--- config.mk ---
export PLATFORM = asap7
export DESIGN_NAME = srff_bank
export DESIGN_NICKNAME = d
export VERILOG_FILES = /design/src/rtl/srff_bank.sv
export SDC_FILE = /design/constraint.sdc
export NUM_CORES = 1
export LEC_CHECK = 0
export ABC_AREA = 1
export CORE_ASPECT_RATIO = 0.8
export CORE_UTILIZATION = 63
export CORNER = BC
export DETAILED_ROUTE_END_ITERATION = 8
export DONT_BUFFER_PORTS = 1
export PLACE_DENSITY = 0.86
export SYNTH_ARGS = -nofsm -noshare
export SYNTH_HDL_FRONTEND = slang
export SYNTH_SLANG_ARGS = --single-unit
--- constraint.sdc ---
# times in ps, capacitances in fF
create_clock -name clk -period 475 [get_ports clk]
set_input_delay 47.5 -clock clk [delete_from_list [all_inputs] [get_ports clk]]
set_output_delay 47.5 -clock clk [all_outputs]
set_load 3 [all_outputs]
--- src/rtl/srff_bank.sv ---
// srff_bank: WIDTH independent flip-flops sharing clock, async reset and a
// run-time selectable mode (SR, JK, D, T). SR-illegal inputs (S=R=1) hold
// state and raise a sticky per-channel error flag. All outputs are registered;
// qb is registered next to q rather than derived from it combinationally.
module srff_bank #(
    parameter int                 WIDTH     = 8,
    parameter logic [WIDTH-1:0]   RESET_VAL = {WIDTH{1'b0}}
) (
    input  logic             clk,
    input  logic             rst_n,
    input  logic             en,
    input  logic [1:0]       mode,
    input  logic [WIDTH-1:0] a,
    input  logic [WIDTH-1:0] b,
    input  logic             err_clr,
    output logic [WIDTH-1:0] q,
    output logic [WIDTH-1:0] qb,
    output logic [WIDTH-1:0] err,
    output logic             chg
);

    localparam logic [1:0] MODE_SR = 2'b00;
    localparam logic [1:0] MODE_JK = 2'b01;
    localparam logic [1:0] MODE_D  = 2'b10;
    localparam logic [1:0] MODE_T  = 2'b11;

    // Next state of one channel given the mode, its two inputs and current q.
    function automatic logic ff_next(
        input logic [1:0] m,
        input logic       x,
        input logic       y,
        input logic       cur
    );
        logic nxt;
        case (m)
            MODE_SR: begin
                case ({x, y})
                    2'b01:   nxt = 1'b0;
                    2'b10:   nxt = 1'b1;
                    default: nxt = cur;   // 00 hold, 11 illegal -> hold
                endcase
            end
            MODE_JK: begin
                case ({x, y})
                    2'b01:   nxt = 1'b0;
                    2'b10:   nxt = 1'b1;
                    2'b11:   nxt = ~cur;
                    default: nxt = cur;
                endcase
            end
            MODE_D:  nxt = x;
            MODE_T:  nxt = x ? ~cur : cur;
            default: nxt = cur;
        endcase
        return nxt;
    endfunction

    logic [WIDTH-1:0] q_r;
    logic [WIDTH-1:0] qb_r;
    logic [WIDTH-1:0] err_r;
    logic             chg_r;

    logic [WIDTH-1:0] q_next_s;
    logic [WIDTH-1:0] illegal_s;
    logic [WIDTH-1:0] err_next_s;
    logic             chg_next_s;

    // Compute next q, new SR-illegal events, next err and next change pulse.
    always_comb begin
        q_next_s  = q_r;
        illegal_s = {WIDTH{1'b0}};
        if (en) begin
            for (int i = 0; i < WIDTH; i++) begin
                q_next_s[i] = ff_next(mode, a[i], b[i], q_r[i]);
            end
            if (mode == MODE_SR) begin
                illegal_s = a & b;
            end else begin
                illegal_s = {WIDTH{1'b0}};
            end
        end else begin
            q_next_s  = q_r;
            illegal_s = {WIDTH{1'b0}};
        end
        // Clear first, then OR in new events so a same-edge set wins.
        err_next_s = (err_r & ~{WIDTH{err_clr}}) | illegal_s;
        chg_next_s = en & (q_next_s != q_r);
    end

    // State registers; asynchronous reset overrides any same-edge update.
    always_ff @(posedge clk or negedge rst_n) begin
        if (!rst_n) begin
            q_r   <= RESET_VAL;
            qb_r  <= ~RESET_VAL;
            err_r <= {WIDTH{1'b0}};
            chg_r <= 1'b0;
        end else begin
            q_r   <= q_next_s;
            qb_r  <= ~q_next_s;
            err_r <= err_next_s;
            chg_r <= chg_next_s;
        end
    end

    assign q   = q_r;
    assign qb  = qb_r;
    assign err = err_r;
    assign chg = chg_r;

endmodule

--- asap7_excerpts/config.mk ---
# Excerpt of asap7/config.mk
# The design's config.mk overrides what is set with ?=.
export DONT_USE_CELLS          = *x1p*_ASAP7* *xp*_ASAP7*
export DONT_USE_CELLS          += SDF* ICG*
export IO_PLACER_H             ?= M4
export IO_PLACER_V             ?= M5
export PLACE_DENSITY ?= 0.60
export MIN_ROUTING_LAYER       ?= M2
export MIN_CLK_ROUTING_LAYER   ?= M4
export MAX_ROUTING_LAYER       ?= M7
--- asap7_excerpts/tech.lef ---
# Excerpt of asap7/lef/asap7_tech_1x_201209.lef
LAYER M1
  TYPE ROUTING ;
  DIRECTION VERTICAL ;
  PITCH 0.036 ;
  WIDTH 0.018 ;
END M1
LAYER M2
  TYPE ROUTING ;
  DIRECTION HORIZONTAL ;
  WIDTH 0.018 ;
  PITCH 0.045 0.036 ;
END M2
LAYER M3
  TYPE ROUTING ;
  DIRECTION VERTICAL ;
  PITCH 0.036 ;
  WIDTH 0.018 ;
END M3
LAYER M4
  TYPE ROUTING ;
  DIRECTION HORIZONTAL ;
  PITCH 0.048 ;
  WIDTH 0.024 ;
END M4
LAYER M5
  TYPE ROUTING ;
  DIRECTION VERTICAL ;
  PITCH 0.048 ;
  WIDTH 0.024 ;
END M5
LAYER M6
  TYPE ROUTING ;
  DIRECTION HORIZONTAL ;
  PITCH 0.064 ;
  WIDTH 0.032 ;
END M6
LAYER M7
  TYPE ROUTING ;
  DIRECTION VERTICAL ;
  PITCH 0.064 ;
  WIDTH 0.032 ;
  TYPE ROUTING ;
  DIRECTION VERTICAL ;
END M7
# Excerpt of asap7/lef/asap7sc7p5t_28_R_1x_220121a.lef
SITE asap7sc7p5t
  CLASS CORE ;
  SIZE 0.054 BY 0.270 ;
END asap7sc7p5t
--- asap7_excerpts/setRC.tcl ---
# Excerpt of asap7/setRC.tcl
# Resistance in kohm and capacitance in fF, per um of wire. Final timing uses extracted values instead.
set_layer_rc -layer M2 -resistance 4.62311E-02 -capacitance 1.84542E-01
set_layer_rc -layer M3 -resistance 3.63251E-02 -capacitance 1.53955E-01
set_layer_rc -layer M4 -resistance 2.03083E-02 -capacitance 1.89434E-01
set_layer_rc -layer M5 -resistance 1.93005E-02 -capacitance 1.71593E-01
set_layer_rc -layer M6 -resistance 1.18619E-02 -capacitance 1.76146E-01
set_layer_rc -layer M7 -resistance 1.25311E-02 -capacitance 1.47030E-01
set_wire_rc -signal -resistance 3.23151E-02 -capacitance 1.73323E-01
set_wire_rc -clock -resistance 5.13971E-02 -capacitance 1.44549E-01
--- asap7_excerpts/cells.lib ---
/* Excerpt of the cell library that the flow read, with its values unchanged. It holds, for a
   selection of cell families, the type with the most instances after synthesis (run 1). Some cells
   of the worst setup path after layout (run 1) are included. Delay tables are given for some arcs
   of that path. Further tables are examples, with their first few index points only. Units and
   nominal conditions, the same in each file, are given once. Other cells, attributes and tables are
   omitted. */
/* asap7/lib/NLDM/asap7sc7p5t_INVBUF_RVT_FF_nldm_220122.lib.gz */
library (asap7sc7p5t_INVBUF_RVT_FF_nldm_211120) {
  delay_model : table_lookup;
  capacitive_load_unit (1,ff);
  leakage_power_unit : "1pW";
  time_unit : "1ps";
  voltage_unit : "1V";
  nom_temperature : 0;
  nom_voltage : 0.77;
  operating_conditions (PVT_0P77V_0C) {
    process : 1;
    temperature : 0;
    voltage : 0.77;
  }
  lu_table_template (delay_template_7x7_x1) {
    variable_1 : input_net_transition;
    variable_2 : total_output_net_capacitance;
  }
  cell (INVx1_ASAP7_75t_R) {
    area : 0.04374;
    leakage_power () {
      value : 32.6162;
    }
    pin (Y) {
      direction : output;
      function : "!A";
      max_capacitance : 46.08;
      timing () {
        related_pin : "A";
        timing_sense : negative_unate;
        timing_type : combinational;
        cell_fall (delay_template_7x7_x1) {
          index_1 ("5, 10, 20, 40, 80, 160, 320");
          index_2 ("0.72, 1.44, 2.88, 5.76, 11.52, 23.04, 46.08");
          values ( \
            "4.69356, 6.37879, 9.72935, 16.3992, 29.7051, 56.2699, 109.458", \
            "5.91043, 7.93671, 11.3697, 17.9746, 31.2557, 57.8164, 110.967", \
            "7.4414, 10.1602, 14.3589, 21.2492, 34.4354, 61.0358, 114.182", \
            "9.35102, 13.0167, 18.6943, 27.2499, 40.9069, 67.4718, 120.526", \
            "11.6061, 16.525, 24.021, 35.6269, 53.035, 80.1167, 133.667", \
            "14.0438, 20.6049, 30.6629, 45.8437, 69.4384, 104.651, 159.314", \
            "15.9662, 24.7547, 38.2493, 58.9832, 90.5531, 137.12, 207.424" \
          );
        }
      }
    }
    pin (A) {
      direction : input;
      capacitance : 0.683716;
    }
  }
}
/* asap7/lib/NLDM/asap7sc7p5t_OA_RVT_FF_nldm_211120.lib.gz */
library (asap7sc7p5t_OA_RVT_FF_nldm_211120) {
  cell (OAI21x1_ASAP7_75t_R) {
    area : 0.11664;
    leakage_power () {
      value : 91.5746;
    }
    pin (Y) {
      direction : output;
      function : "(!A1 * !A2) + (!B)";
      max_capacitance : 46.08;
    }
    pin (A1) {
      direction : input;
      capacitance : 1.23921;
    }
    pin (A2) {
      direction : input;
      capacitance : 1.07892;
    }
    pin (B) {
      direction : input;
      capacitance : 1.37889;
    }
  }
}
/* asap7/lib/NLDM/asap7sc7p5t_SIMPLE_RVT_FF_nldm_211120.lib.gz */
library (asap7sc7p5t_SIMPLE_RVT_FF_nldm_250407) {
  lu_table_template (delay_template_7x7) {
    variable_1 : input_net_transition;
    variable_2 : total_output_net_capacitance;
  }
  power_lut_template (power_template_7x7) {
    variable_1 : input_transition_time;
    variable_2 : total_output_net_capacitance;
  }
  cell (AND2x2_ASAP7_75t_R) {
    area : 0.08748;
    cell_leakage_power : 91.3895;
    leakage_power () {
      value : 91.3895;
    }
    pin (Y) {
      direction : output;
      function : "(A * B)";
      max_capacitance : 92.16;
    }
    pin (A) {
      direction : input;
      capacitance : 0.565527;
    }
    pin (B) {
      direction : input;
      capacitance : 0.577011;
    }
  }
  cell (NAND2x1_ASAP7_75t_R) {
    area : 0.08748;
    cell_leakage_power : 73.0228;
    leakage_power () {
      value : 73.0228;
    }
    pin (Y) {
      direction : output;
      function : "(!A) + (!B)";
      max_capacitance : 46.08;
      internal_power () {
        related_pin : "B";
        rise_power (power_template_7x7) {
          index_1 ("5, 10, 20");
          index_2 ("0.72, 1.44");
          values ( \
            "0.258992, 0.283162", \
            "0.236216, 0.257186", \
            "0.228164, 0.240709" \
          );
        }
      }
    }
    pin (A) {
      direction : input;
      capacitance : 1.07898;
    }
    pin (B) {
      direction : input;
      capacitance : 1.08055;
    }
  }
  cell (NAND2x2_ASAP7_75t_R) {
    area : 0.1458;
    pin (Y) {
      direction : output;
      function : "(!A) + (!B)";
      max_capacitance : 92.16;
      timing () {
        related_pin : "A";
        timing_sense : negative_unate;
        timing_type : combinational;
        cell_rise (delay_template_7x7) {
          index_1 ("5, 10, 20, 40, 80, 160, 320");
          index_2 ("1.44, 2.88, 5.76, 11.52, 23.04, 46.08, 92.16");
          values ( \
            "7.70223, 9.71987, 13.6363, 21.3366, 36.6264, 67.135, 128.084", \
            "9.34862, 11.3785, 15.3199, 23.0438, 38.3531, 68.8662, 129.848", \
            "12.2252, 14.6549, 18.7669, 26.515, 41.8539, 72.3806, 133.367", \
            "16.3774, 19.5022, 24.8643, 33.517, 48.88, 79.4439, 140.475", \
            "22.4811, 26.5498, 33.5988, 44.9362, 62.9085, 93.5507, 154.657", \
            "31.7285, 37.1278, 46.3945, 61.2255, 84.9883, 121.485, 183.076", \
            "46.8582, 53.7978, 65.5195, 85.1937, 116.415, 164.683, 238.864" \
          );
        }
      }
    }
    pin (A) {
      direction : input;
      capacitance : 2.09909;
    }
    pin (B) {
      direction : input;
      capacitance : 2.22176;
    }
  }
}
/* asap7/lib/NLDM/asap7sc7p5t_SEQ_RVT_FF_nldm_220123.lib */
library (asap7sc7p5t_SEQ_RVT_FF_nldm_220123) {
  lu_table_template (delay_template_7x7) {
    variable_1 : input_net_transition;
    variable_2 : total_output_net_capacitance;
  }
  power_lut_template (passive_power_template_7x1) {
    variable_1 : input_transition_time;
  }
  cell (DFFASRHQNx1_ASAP7_75t_R) {
    area : 0.37908;
    leakage_power () {
      value : 190.671;
    }
    pin (QN) {
      direction : output;
      function : "IQN";
      max_capacitance : 46.08;
      timing () {
        related_pin : "CLK";
        timing_sense : non_unate;
        timing_type : rising_edge;
        cell_rise (delay_template_7x7) {
          index_1 ("5, 10, 20, 40, 80, 160, 320");
          index_2 ("0.72, 1.44, 2.88, 5.76, 11.52, 23.04, 46.08");
          values ( \
            "36.9439, 40.4758, 46.3054, 55.9834, 72.4464, 103.23, 163.707", \
            "38.459, 42.001, 47.8334, 57.5094, 74.0094, 104.727, 165.441", \
            "41.1668, 44.7092, 50.5411, 60.2201, 76.7139, 107.432, 168.159", \
            "45.1073, 48.6359, 54.4694, 64.1477, 80.6348, 111.372, 172.001", \
            "50.24, 53.786, 59.6159, 69.2883, 85.7843, 116.456, 177.253", \
            "56.9003, 60.432, 66.263, 75.9417, 92.3965, 123.158, 183.723", \
            "64.9872, 68.507, 74.3301, 83.9773, 100.474, 131.281, 191.669" \
          );
        }
      }
    }
    pin (CLK) {
      direction : input;
      capacitance : 0.503152;
      internal_power () {
        when : "(!D * !RESETN * !SETN * !QN)";
        rise_power (passive_power_template_7x1) {
          index_1 ("5, 10, 20");
          values ( \
            "0.3345, 0.32966, 0.324972" \
          );
        }
      }
    }
    pin (D) {
      direction : input;
      capacitance : 0.623429;
    }
    pin (RESETN) {
      direction : input;
      capacitance : 0.802909;
    }
    pin (SETN) {
      direction : input;
      capacitance : 1.16446;
    }
    ff (IQN,IQNN) {
      clear : "!SETN";
      clocked_on : "CLK";
      next_state : "!D";
      preset : "!RESETN";
    }
  }
}
Word level (Yosys, flattened, before mapping)
Cells that the tools add are included.
{"block": "word_totals", "register_bits": 25, "inputBits": 22, "output_inout_bits": 25, "word_cells": 82}
{"block": "classes", "eq_ne": 28, "muxes": 35, "bitwise": 14, "reduce_logical": 1}
{"op": "2-bit equality test (second input constant)", "n": 18}
{"op": "1-bit case mux with 4 select lines", "n": 8}
{"op": "8-bit two-way mux", "n": 3}
{"op": "1-bit case mux with 3 select lines", "n": 8}
{"op": "2-bit by 1-bit equality test with 1-bit output (second input constant)", "n": 9}
{"op": "8-bit bitwise AND", "n": 2}
{"op": "8-bit inverter", "n": 2}
{"op": "1-bit case mux with 2 select lines", "n": 8}
{"op": "1-bit two-way mux", "n": 8}
{"op": "8-bit inequality test", "n": 1}
{"op": "1-bit inverter", "n": 8}
{"op": "8-bit bitwise OR", "n": 1}
{"op": "2-bit zero test", "n": 1}
{"op": "1-bit bitwise AND", "n": 1}

Logic depth before layout (Yosys ltp)
Gate-level depths: netlist (run 1).
{"block": "depth", "depth_word": 6, "depth_mapped": 11}

Worst setup path before layout (run 1)
No wires, ideal clock.
{"block": "synth_timing", "kind": "input -> register", "start": "input port mode[0]", "end": "register chg_r, in the netlist chg", "setup_ps": 14.9, "t_arrival_ps": 175.7, "path_slack_ps": 284.4, "stages": 10, "n_path_buf": 2, "path_cell_list": "BUFx6f > NOR2x2 > BUFx6f > AND2x4 > OAI21x1 > NAND2x1 > AND2x2 > OAI21x1 > NOR2x1 > NAND2x2"}
{"block": "synth_between", "elab_chain_len": 5, "elab_cells_between_ends": 15, "cone_classes": "4 x eq/ne; 9 x mux; 1 x bitwise; 1 x reduce/logical"}
{"element": "from (decl)", "line_no": "12", "source": "input logic [1:0] mode,"}
{"element": "2-bit equality test (tied with other cells)", "line_no": "35", "source": "case (m)"}
{"element": "1-bit case mux with 4 select lines", "line_no": "35"}
{"element": "8-bit two-way mux (*)", "line_no": "72", "source": "if (en) begin"}
{"element": "8-bit inequality test (*)", "line_no": "87", "source": "chg_next_s = en & (q_next_s != q_r);"}
{"element": "1-bit bitwise AND (*)", "line_no": "87"}
{"element": "named net chg_next_s", "line_no": "66", "source": "logic chg_next_s;"}
{"element": "to (signal assigned)", "line_no": "101", "source": "chg_r <= chg_next_s;"}
{"element": "to (decl)", "line_no": "61", "source": "logic chg_r;"}
The timed path passes the listed nets; every way through them passes the cells marked *.

Final worst setup path (run 1)
{"block": "layout_timing", "start": "register q_r[3], in the netlist q[3]", "end": "register chg_r, in the netlist chg"}
{"block": "layout_between", "elab_chain_len": 6, "elab_cells_between_ends": 8, "cone_classes": "1 x eq/ne; 5 x mux; 2 x bitwise"}
{"element": "from (decl)", "line_no": "58", "source": "logic [WIDTH-1:0] q_r;"}
{"element": "from (signal assigned)", "line_no": "98", "source": "q_r <= q_next_s;"}
{"element": "1-bit inverter", "line_no": "47, 52"}
{"element": "1-bit case mux with 3 select lines / 1-bit two-way mux (equally long branches)", "line_no": "44, 52"}
{"element": "1-bit case mux with 4 select lines", "line_no": "35"}
{"element": "8-bit two-way mux", "line_no": "72"}
{"element": "8-bit inequality test (*)", "line_no": "87"}
{"element": "1-bit bitwise AND (*)", "line_no": "87"}
{"element": "named net chg_next_s", "line_no": "66"}
Marked as above.

Use of the excerpt's cells after synthesis (run 1)
{"lib_cell": "INVx1", "n": 39, "total_area_um2": 1.706}
{"lib_cell": "NAND2x1", "n": 27, "total_area_um2": 2.362}
{"lib_cell": "DFFASRHQNx1", "n": 25, "total_area_um2": 9.477}
{"lib_cell": "OAI21x1", "n": 16, "total_area_um2": 1.866}
{"lib_cell": "AND2x2", "n": 15, "total_area_um2": 1.312}
{"lib_cell": "NAND2x2", "n": 1, "total_area_um2": 0.146}
{"lib_cell": "other types (16)", "n": 56, "total_area_um2": 6.051}
{"lib_cell": "total", "n": 179, "total_area_um2": 22.920}

Cell delays on the worst setup path of the routed design (run 1)
Loads are pin plus wire capacitance. Wire resistance can move a delay away from a plain table lookup.
{"block": "layout_launch", "kind": "register -> register", "launch_clk_at_ps": 36.2}
{"lib_cell": "DFFASRHQNx1", "arc": "CLK->QN", "edges": "rise->rise", "input_wire_delay_ps": 0.0, "input_transition_ps": 29.3, "output_load_fF": 4.09, "cell_delay_ps": 56.2, "out_arrival_ps": 92.5}
{"lib_cell": "INVx1", "arc": "A->Y", "edges": "rise->fall", "input_wire_delay_ps": 0.4, "input_transition_ps": 35.5, "output_load_fF": 5.28, "cell_delay_ps": 24.3, "out_arrival_ps": 117.2}
{"lib_cell": "NAND2x1", "arc": "B->Y", "edges": "fall->rise", "input_wire_delay_ps": 0.5, "input_transition_ps": 34.0, "output_load_fF": 1.18, "cell_delay_ps": 14.5, "out_arrival_ps": 132.2}
{"lib_cell": "NAND2x1", "arc": "A->Y", "edges": "rise->fall", "input_wire_delay_ps": 0.1, "input_transition_ps": 16.2, "output_load_fF": 1.21, "cell_delay_ps": 8.4, "out_arrival_ps": 140.7}
{"lib_cell": "NOR2x1", "arc": "A->Y", "edges": "fall->rise", "input_wire_delay_ps": 0.1, "input_transition_ps": 10.1, "output_load_fF": 2.78, "cell_delay_ps": 13.5, "out_arrival_ps": 154.3}
{"lib_cell": "AND2x2", "arc": "A->Y", "edges": "rise->rise", "input_wire_delay_ps": 0.1, "input_transition_ps": 20.4, "output_load_fF": 1.33, "cell_delay_ps": 17.2, "out_arrival_ps": 171.7}
{"lib_cell": "NOR2x1", "arc": "A->Y", "edges": "rise->fall", "input_wire_delay_ps": 0.1, "input_transition_ps": 8.7, "output_load_fF": 1.69, "cell_delay_ps": 10.4, "out_arrival_ps": 182.2}
{"lib_cell": "OAI21x1", "arc": "B->Y", "edges": "fall->rise", "input_wire_delay_ps": 0.2, "input_transition_ps": 13.1, "output_load_fF": 1.29, "cell_delay_ps": 7.4, "out_arrival_ps": 189.8}
{"lib_cell": "NOR2x1", "arc": "A->Y", "edges": "rise->fall", "input_wire_delay_ps": 0.1, "input_transition_ps": 14.4, "output_load_fF": 2.13, "cell_delay_ps": 13.2, "out_arrival_ps": 203.1}
{"lib_cell": "NAND2x2", "arc": "A->Y", "edges": "fall->rise", "input_wire_delay_ps": 0.2, "input_transition_ps": 16.2, "output_load_fF": 0.71, "cell_delay_ps": 10.0, "out_arrival_ps": 213.3}
{"block": "layout_path_end", "t_arrival_ps": 213.3, "required_ps": 501.6, "path_slack_ps": 288.3}

==> metrics.md, run 1 <==
| Metric | Value |
|---|---|
| Status | `completed` |
| Worst EP arrival | `213 ps` |
| N_diodes | `0` |
| FF/Latch Area | `9.48 um^2` |
| Synth async-reset ratio | `100%` |
| Post-route ant nets | `0` |
| Synthesis-stage register bit count | `25` |
| R2R Path End | `chg` |
| CTS tree | `built` |
| CTS sink cnt | `25` |
| Via count | `~1600` |
| Reg2reg setup slack | `288 ps` |
| Maximum vdd drop | `1860 uV` |
| Layout Nets | `226` |
| Fill cells | `between 150 and 200` |
| Seq pwr share | `43.4%` |
| Crit Path Category | `reg -> reg` |
| Main area contributors after synthesis | `DFFASRHQNx1, NAND2x1, OAI21x1` |
| Leakage | `roughly 11 nW` |
| Cell taking the most area after synthesis | `DFFASRHQNx1` |
| Overall routing resource usage | `8.80%` |
| Yosys top cell area share | `41.3%` |
| Worst slew pin tran | `93.1 ps` |
| Max Slew Vio Count | `0` |
| Crit. Startpoint | `q[3]` |
| PortBufs | `0` |
| Area occupied by multi-input gates | `11.0 um^2` |
| Hold Buf Count CTS | `1` |
| CP Capture Type | `flip-flop` |
| Share of layout cells above drive strength 1 | `15.3%` |
| Chip width | `8.74 um` |
| Synthesized cell area | `about 23 um^2` |
| Internal | `0.109 mW` |
| FP Rows | `19` |
| Worst Reg2Reg Path Length in Cells | `9` |
| Area of the die | `64.6 um^2` |
| DR WL M4 | `about 63 um` |
| CP Max Fanout | `4` |
| Max Clk Rate | `5.36 GHz` |
| DRT Pass-1 Iters | `3` |
| Sw Pwr | `0.0772 mW` |
| Clock latency on the worst-skew pair | `approximately 36 ps` |
| Wire length on M3 | `approximately 200 um` |
| Root Buffer | `BUFx2` |
| Clock network power share | `between 15 and 20%` |
| Area grow syn2layout | `8.40%` |
| Hold crit path type | `in -> reg` |
| Cell with the most instances after synthesis | `INVx1` |
| Vias in the first global route | `roughly 1500` |
| Gp weighted congestion | `0.536` |
| Setup crit end | `chg` |
| Skew final | `2.06 ps` |
| Pin count of the biggest net entering global routing | `26` |
| Post-DP HPWL | `338 um` |
| WL M2 | `128 um` |
| PostCTS Resize Cnt | `0` |
| Synth warnings | `1` |
| Setup crit start kind | `flip-flop` |
| Deepest clock path buffer count | `2` |
| Initial Utilization | `66.7%` |
| Detailed Route WL | `around 420 um` |
| # setup viols final | `0` |
| Most frequent cells after synthesis | `INVx1, NAND2x1, DFFASRHQNx1` |
| Core Util, Final | `around 72%` |
| Die Height | `7.39 um` |
| Worst R2R Start | `q[3]` |
| PwrDens | `7480 mW/mm^2` |
| Post-CTS Setup Repair Bufs | `0` |
| RSZ-0062 raised after global routing | `no` |
| Shortest period the worst path allows | `approximately 190 ps` |
| Drt wl/cell | `1.76 um` |
| Post-synth top flop | `DFFASRHQNx1` |
| GR Overflow Total | `0` |
| 1st-iter DRT viols | `24` |
| Gate power share | `38.2%` |
| Num ports | `47` |
| Yosys cell types | `22` |
| Core Area | `34.4 um^2` |
| Vias/cell | `between 6 and 7` |
| Net switching share of the total power | `41.5%` |
| Maximum Capacitance Violations | `0` |
| Register area share after synthesis | `between 40% and 50%` |
| CTS H-tree depth | `1` |
| Period Utilization, post-route | `39.3%` |
| First-pass GRT wire length | `about 700 um` |
| Num CTS Buffers | `3` |
| Cells after synthesis | `179` |
| Req. time, crit path | `502 ps` |
| Setup TNS | `0 ps` |
| Clock-pin slew on the worst setup and hold paths | `29 ps` |
| DRC viols | `0` |
| Hold Fails Final Rpt | `0` |
| Mean post-synth cell area | `~0.13 um^2` |
| Max_slew headroom | `between 70 and 80%` |
## worst min path at each step
| stage | from | to | slack, ps | cells after the start |
|---|---|---|---|---|
| 6_report | b[6] | err[6] | 10 | 1 |
| 3_5_place_dp | rst_n | qb[2] | 27 | 0 |
| 3_3_place_gp | rst_n | qb[6] | 27 | 0 |
| 5_1_grt | b[6] | err[6] | 7 | 1 |
| 4_1_cts | b[6] | err[6] | 9 | 1 |
| 2_1_floorplan | rst_n | qb[0] | 22 | 0 |
## per-layer routing
layer / part of all wire (%) / up-vias / GRT usage (%)
M1: - / 584 / -
M2: 30 / 819 / 16.7
M3: 47 / 134 / 18.5
M4: 15 / 30 / 4.56
M5: 7.5 / 0 / 3.71
M6: 0 / 0 / 0
M7: 0 / - / 0
## power groups by stage
stage,Combinational (mW),Sequential (mW),Clock [mW]
floorplan,0.0675,0.0819,0
global placement,0.0681,0.0823,0
detailed placement,0.0692,0.0826,0
CTS,0.0712,0.0806,0.0349
global route,0.0746,0.0813,0.0372
finish,0.0710,0.0806,0.0343
## per-stage QoR
stage	std cells	total power, mW	cell area (um^2)	worst slack [ps]	hold slack (ps)
floorplan	203	0.149	24.0	284	21.7
global placement	236	0.150	24.5	285	26.6
detailed placement	236	0.152	24.5	281	26.6
CTS	241	0.187	24.8	288	9.32
global route	241	0.193	24.8	279	7.49
finish	241	0.186	24.8	288	10.0
## logic make-up after synthesis
family          count (synthesis)  share of synthesized area, %
other cells                     1                         0.191
buf+inv                        46                          10.6
simple gates                   57                          22.8
flops                          25                          41.3
compound gates                 50                          25.1
## layout make-up
type / count / share of cell area, %
Tie cell: 25 / 4.40
Timing Repair Buffer: 1 / 0.293
Sequential cell: 25 / 38.1
Tap cell: 38 / 4.46
Clock buffer: 4 / 1.17
Inverter: 41 / 7.34
Multi-Input combinational cell: 107 / 44.2
## cell usage in the layout (no fill, tap or decap), drive strengths merged
master,synthesis,final
NOR2,9,9
AO21,7,7
NOR3,1,1
TIEHI,1,25
OAI21,16,16
NAND2,28,28
OA21,2,2
BUF,5,5
OR2,3,3
AOI21,12,12
AND2,16,16
OAI22,4,4
OA22,1,1
DFFASRHQN,25,25
AO32,8,8
INV,41,41
## sequential cells by signal, summed over array words and instances (netlist names)
register	flops
qb	8
q	8
err	8
chg	1
## worst max-delay path: stages, from the launching register on
cell and delay [ps]:
DFFASRHQNx1 56, INVx1 24, NAND2x1 14, NAND2x1 8, NOR2x1 14, AND2x2 17
NOR2x1 10, OAI21x1 7, NOR2x1 13, NAND2x2 10
Power figures use the tool's default switching activity.
==> inputs of run 2 (changes only) <==
CORE_UTILIZATION = 56   (was 63)
PLACE_DENSITY = 0.82   (was 0.86)
clock period = 160 ps   (was 475 ps; I/O delays follow)
==> run 2 against run 1 <==
- the flow now finishes with violations (negative setup slack)
- count of clock-buffer cells in the layout unchanged
- clock power increased to 4.2 times the previous value
- wire length increased by 23%
- flip-flop and latch count unchanged
- maximum frequency increased by 15%
- design area increased by 18%
- critical endpoint unchanged
==> metrics.md, run 2 (synthesized netlist as in run 1, its figures left out) <==
| Metric | Value |
|---|---|
| Crit path max-delay family | `simple AND/OR/NAND/NOR gates (unchanged)` |
| Tot Pwr | `0.670 mW (was 0.186 mW)` |
| Layout Nets | `277 (was 226)` |
| Worst setup margin | `-2.90 ps (was 288 ps)` |
| Net switching share of the total power | `38.8% (was 41.5%)` |
| DRC viols | `0 (unchanged)` |
| Chip width | `9.15 um (was 8.74 um)` |
| Skew final | `2.13 ps (was 2.06 ps)` |
| Failing checks | `negative setup slack` |
| CTS tree | `built (unchanged)` |
| Area grow syn2layout | `27.7% (was 8.40%)` |
| Post-DP HPWL | `370 um (was 338 um)` |
| Leakage | `14.4 nW (was 11.1 nW)` |
| DRT Pass-1 Iters | `3 (unchanged)` |
| Placed instance area | `26.1 um^2 (was 24.5 um^2)` |
| CP Max Fanout | `3 (was 4)` |
| First-pass GRT wire length | `846 um (was 704 um)` |
| WHS | `1.16 ps (was 10.0 ps)` |
| Pin count of the biggest net entering global routing | `15 (was 26)` |
| Top Layer Used | `M5 (unchanged)` |
| N_diodes | `0 (unchanged)` |
| GR Overflow Total | `0 (unchanged)` |
| Worst Reg2Reg Path Length in Cells | `9 (unchanged)` |
| Setup TNS | `-2.90 ps (was 0 ps)` |
| Final non-filler cell total | `294 (was 241)` |
| FP Rows | `20 (was 19)` |
| Num ports | `47 (unchanged)` |
| Most frequent cells in the layout | `BUFx2, INVx1, NAND2x1 (was INVx1, NAND2x1, DFFASRHQNx1, TIEHIx1, OAI21x1)` |
| Post-place setup slack | `-1.79 ps (was 281 ps)` |
| Critical Path Max Stage Delay | `51 ps (was 56 ps)` |
| Area of the die | `70.7 um^2 (was 64.6 um^2)` |
| Clock latency on the worst-skew pair | `37 ps (was 36 ps)` |
| Overall routing resource usage | `9.52% (was 8.80%)` |
| Wire length on M3 | `258 um (was 199 um)` |
| CTS H-tree depth | `1 (unchanged)` |
| Clock-pin slew on the worst setup and hold paths | `31 ps (was 29 ps)` |
| Post-route ant nets | `0 (unchanged)` |
| 1st-iter DRT viols | `14 (was 24)` |
| Deepest clock path buffer count | `2 (unchanged)` |
| Slowest-stage cell, CP | `DFFASRHQNx1 (unchanged)` |
| R2R Path End | `chg (unchanged)` |
| Period Utilization, post-route | `102% (was 39.3%)` |
| Gp weighted congestion | `0.569 (was 0.536)` |
| Drt wl/cell | `1.77 um (was 1.76 um)` |
| Seq pwr share | `35.5% (was 43.4%)` |
| Share of layout cells above drive strength 1 | `35.0% (was 15.3%)` |
| Root Buffer | `BUFx2 (unchanged)` |
| Levels on crit path | `9 (unchanged)` |
| Max Clk Rate | `6.14 GHz (was 5.36 GHz)` |
| Num CTS Buffers | `3 (unchanged)` |
| Max Slew Vio Count | `0 (unchanged)` |
| DR WL M4 | `67 um (was 63 um)` |
| Hold Fails Final Rpt | `0 (unchanged)` |
| Max_slew headroom | `79.8% (was 70.9%)` |
| Fill cells | `170 (was 168)` |
| Hold crit path type | `in -> reg (unchanged)` |
| Setup crit end | `chg (unchanged)` |
| Most common cell after layout, fill and taps aside | `BUFx2 (was INVx1)` |
| # setup viols final | `1 (was 0)` |
| Worst EP arrival | `189 ps (was 213 ps)` |
| Setup crit start kind | `flip-flop (unchanged)` |
| Internal | `0.410 mW (was 0.109 mW)` |
| Worst slew pin tran | `64.6 ps (was 93.1 ps)` |
| Finished Cell Area | `29.3 um^2 (was 24.8 um^2)` |
| Gate power share | `43.2% (was 38.2%)` |
| CP Capture Type | `flip-flop (unchanged)` |
| PortBufs | `0 (unchanged)` |
| Crit Path Category | `reg -> reg (unchanged)` |
| Shortest period the worst path allows | `163 ps (was 187 ps)` |
| Initial Utilization | `60.0% (was 66.7%)` |
| Most used cell, CP | `NAND2x1 (was NOR2x1)` |
| Vias/cell | `6.20 (was 6.50)` |
| Core Util, Final | `76.6% (was 72.3%)` |
| Placed Cells | `254 (was 236)` |
| Maximum vdd drop | `7160 uV (was 1860 uV)` |
| CP cell instances | `INVx2, AOI21x1, NAND2x1, AOI21x1, OAI21x1, NAND2x1, NAND2x1, NOR2x1, NAND2x2 (was INVx1, NAND2x1, NAND2x1, NOR2x1, AND2x2, NOR2x1, OAI21x1, NOR2x1, NAND2x2)` |
| RSZ-0062 raised after global routing | `yes (was no)` |
| Reg2reg setup slack | `-3 ps (was 288 ps)` |
| PwrDens | `22900 mW/mm^2 (was 7480 mW/mm^2)` |
| WL M2 | `164 um (was 128 um)` |
| Status | `finished with violations (was completed)` |
| Sw Pwr | `0.260 mW (was 0.0772 mW)` |
| Maximum Capacitance Violations | `0 (unchanged)` |
| Req. time, crit path | `186 ps (was 502 ps)` |
| Vias in the first global route | `1827 (was 1523)` |
| Worst R2R Start | `q[4] (was q[3])` |
| CTS sink cnt | `25 (unchanged)` |
| Detailed Route WL | `521 um (was 424 um)` |
| Via count | `1823 (was 1567)` |
| Die Height | `7.72 um (was 7.39 um)` |
| Crit. Startpoint | `q[4] (was q[3])` |
| Crit path buf inv count | `1 (unchanged)` |
| Core Area | `38.2 um^2 (was 34.4 um^2)` |
| Clock network power share | `21.3% (was 18.4%)` |
==> run 2: changes by cell type in the layout (fill, tap and decap cells not counted) <==
cell | before | now
BUFx2 | 5 | 37
INVx2 | 2 | 9
INVx1 | 39 | 32
BUFx12 | 0 | 1
BUFx6f | 0 | 2
BUFx3 | 0 | 16
==> run 2: worst min-delay path by stage <==
stage,from,endpoint,slack (ps),cells after the start
after floorplan,rst_n,qb[0],-10,0
after global placement,rst_n,qb[4],-4,0
after detailed placement,rst_n,qb[4],-4,0
after CTS,b[4],q[4],0.6,3
after global routing,b[4],q[4],0.2,3
final,b[4],q[4],1,3
==> run 2: layout make-up <==
cell class                 instances  area, um^2  share of cell area, %
multi-input combinational        107        11.0                   37.5
inverter                          41        1.92                   6.58
timing repair buffer              52        4.17                   14.3
tie                               25        1.09                   3.74
clock buffer                       4       0.452                   1.54
tap                               40        1.17                   3.99
sequential                        25        9.48                   32.4
==> run 2: power groups by stage <==
stage | clock network [mW] | registers (mW) | logic (mW)
floorplan | 0 | 0.245 | 0.201
global placement | 0 | 0.242 | 0.245
detailed placement | 0 | 0.243 | 0.249
CTS | 0.143 | 0.238 | 0.290
global route | 0.148 | 0.239 | 0.301
finish | 0.143 | 0.238 | 0.289
==> run 2: timing repair <==
item,4_1_cts,5_1_grt
pin swaps,14,5
hold buffers,34,0
resized for setup,1,0
setup endpoints to repair,1,3
setup buffers,2,0
endpoints found under the hold margin,47,0
==> run 2: worst min-delay path, delay by kind of cell <==
kind                   cells  cell delay (ps)
buffers and inverters      1               12
AOI/OAI and AO/OA          2               26
==> run 2: per-layer routing <==
layer  up-vias  global-route usage, %
M1         686                      -
M2         959                   19.2
M3         153                   20.5
M4          25                   3.28
M5           0                   3.62
M6           0                      0
M7           -                      0
==> inputs of run 3 (changes only) <==
TNS_END_PERCENT = 20   (was default)
==> run 3 against run 2 <==
- the run still ends with negative setup slack unresolved
- die area unchanged
- core utilization unchanged
- worst setup slack about the same
- sequential share of layout area unchanged
- combinational power hardly changed
- critical path type unchanged
==> metrics.md, run 3 (synthesized netlist as in run 1, its figures left out) <==
| Metric | Value |
|---|---|
| Num ports | `47 (unchanged)` |
| Detailed Route WL | `521 um (unchanged)` |
| Period Utilization, post-route | `102% (about the same)` |
| CTS sink cnt | `25 (unchanged)` |
| First-pass GRT wire length | `846 um (unchanged)` |
| GR Overflow Total | `0 (unchanged)` |
| Leakage | `14.4 nW (unchanged)` |
| Most used cell, CP | `NAND2x1 (unchanged)` |
| DRC viols | `0 (unchanged)` |
| Via count | `1824 (was 1823)` |
| Internal | `0.410 mW (unchanged)` |
| Core Util, Final | `76.6% (unchanged)` |
| Placed Cells | `254 (unchanged)` |
| Maximum Capacitance Violations | `0 (unchanged)` |
| Most common cell after layout, fill and taps aside | `BUFx2 (unchanged)` |
| Hold crit path type | `in -> reg (unchanged)` |
| Deepest clock path buffer count | `2 (unchanged)` |
| Chip width | `9.15 um (unchanged)` |
| Overall routing resource usage | `9.52% (unchanged)` |
| Vias in the first global route | `1827 (unchanged)` |
| Max Slew Vio Count | `0 (unchanged)` |
| Net switching share of the total power | `38.8% (about the same)` |
| Num CTS Buffers | `3 (unchanged)` |
| Max_slew headroom | `79.8% (unchanged)` |
| Share of layout cells above drive strength 1 | `35.0% (unchanged)` |
| CP cell instances | `INVx2, AOI21x1, NAND2x1, AOI21x1, OAI21x1, NAND2x1, NAND2x1, NOR2x1, NAND2x2 (unchanged)` |
| Worst EP arrival | `189 ps (about the same)` |
| Crit Path Category | `reg -> reg (unchanged)` |
| Area of the die | `70.7 um^2 (unchanged)` |
| CTS tree | `built (unchanged)` |
| Crit path buf inv count | `1 (unchanged)` |
| Critical Path Max Stage Delay | `51 ps (about the same)` |
| Core Area | `38.2 um^2 (unchanged)` |
| CTS H-tree depth | `1 (unchanged)` |
| Layout Nets | `277 (unchanged)` |
| Setup TNS | `-2.90 ps (about the same)` |
| Crit path max-delay family | `simple AND/OR/NAND/NOR gates (unchanged)` |
| Req. time, crit path | `186 ps (about the same)` |
| Skew final | `2.12 ps (was 2.13 ps)` |
| Placed instance area | `26.1 um^2 (unchanged)` |
| Wire length on M3 | `258 um (unchanged)` |
| WL M2 | `164 um (unchanged)` |
| PortBufs | `0 (unchanged)` |
| Clock-pin slew on the worst setup and hold paths | `31 ps (about the same)` |
| 1st-iter DRT viols | `14 (unchanged)` |
| # setup viols final | `1 (unchanged)` |
| DR WL M4 | `67 um (unchanged)` |
| Finished Cell Area | `29.3 um^2 (unchanged)` |
| Reg2reg setup slack | `-3 ps (about the same)` |
| Gp weighted congestion | `0.569 (unchanged)` |
| Clock network power share | `21.3% (about the same)` |
| Drt wl/cell | `1.77 um (unchanged)` |
| Final non-filler cell total | `294 (unchanged)` |
| Vias/cell | `6.20 (about the same)` |
| Failing checks | `negative setup slack (unchanged)` |
| Hold Fails Final Rpt | `0 (unchanged)` |
| CP Capture Type | `flip-flop (unchanged)` |
| Slowest-stage cell, CP | `DFFASRHQNx1 (unchanged)` |
| Die Height | `7.72 um (unchanged)` |
| Status | `finished with violations (unchanged)` |
| PwrDens | `22900 mW/mm^2 (about the same)` |
| N_diodes | `0 (unchanged)` |
| Gate power share | `43.2% (about the same)` |
| Setup crit start kind | `flip-flop (unchanged)` |
| DRT Pass-1 Iters | `3 (unchanged)` |
| WHS | `1.16 ps (unchanged)` |
| FP Rows | `20 (unchanged)` |
| Post-route ant nets | `0 (unchanged)` |
| RSZ-0062 raised after global routing | `yes (unchanged)` |
| Post-place setup slack | `-1.79 ps (unchanged)` |
| Post-DP HPWL | `370 um (unchanged)` |
| CP Max Fanout | `3 (unchanged)` |
| Top Layer Used | `M5 (unchanged)` |
| Most frequent cells in the layout | `BUFx2, INVx1, NAND2x1 (unchanged)` |
| Max Clk Rate | `6.14 GHz (about the same)` |
| Maximum vdd drop | `7160 uV (about the same)` |
| Worst slew pin tran | `64.6 ps (unchanged)` |
| Clock latency on the worst-skew pair | `37 ps (about the same)` |
| Seq pwr share | `35.5% (about the same)` |
| Pin count of the biggest net entering global routing | `15 (unchanged)` |
| Initial Utilization | `60.0% (unchanged)` |
| Tot Pwr | `0.670 mW (about the same)` |
| Shortest period the worst path allows | `163 ps (about the same)` |
| Sw Pwr | `0.260 mW (about the same)` |
| Worst setup margin | `-2.90 ps (about the same)` |
| Area grow syn2layout | `27.7% (unchanged)` |
| Root Buffer | `BUFx2 (unchanged)` |
-- run 3: what timing repair did --
item                                    4_1_cts  5_1_grt
endpoints found under the setup margin        1        3
gates resized for setup                       1        0
setup buffers                                 2        0
hold endpoints to repair                     47        0
pin swaps                                    14        5
hold buffers                                 34        0
-- run 3: path summary, 6_finish.rpt --
path	startpoint	end	cells past startpoint
hold reg to reg	err[0]	err[0]	3
setup reg to reg	q[4]	chg	9
max in group asynchronous	rst_n	q[2]	4
hold / removal	b[4]	q[4]	3
setup / recovery	q[4]	chg	9
min in group asynchronous	rst_n	err[4]	3
-- run 3: final cells by class --
| class | count | area (um^2) |
|---|---|---|
| tap | 40 | 1.17 |
| multi-input combinational | 107 | 11.0 |
| sequential | 25 | 9.48 |
| clock buffer | 4 | 0.452 |
| timing repair buffer | 52 | 4.17 |
| fill | 170 | 8.94 |
| inverter | 41 | 1.92 |
| tie | 25 | 1.09 |
-- run 3: worst register-to-register path: stages, from the launching register on --
cell         delay [ps]
DFFASRHQNx1          51
INVx2                13
AOI21x1              11
NAND2x1              12
AOI21x1              11
OAI21x1              12
NAND2x1               9
NAND2x1              10
NOR2x1               12
NAND2x2              10
-- run 3: routing by layer --
| layer | up-vias | global-route usage (%) |
|---|---|---|
| M2 | 960 | 19.2 |
| M6 | 0 | 0 |
| M4 | 25 | 3.28 |
| M1 | 686 | - |
| M5 | 0 | 3.62 |
| M7 | - | 0 |
| M3 | 153 | 20.5 |
-- run 3: power groups by stage --
stage               clock network [mW]  registers, mW  logic [mW]
global route                     0.148          0.239       0.301
finish                           0.143          0.238       0.289
global placement                     0          0.242       0.245
CTS                              0.143          0.238       0.290
detailed placement                   0          0.243       0.249
floorplan                            0          0.245       0.201
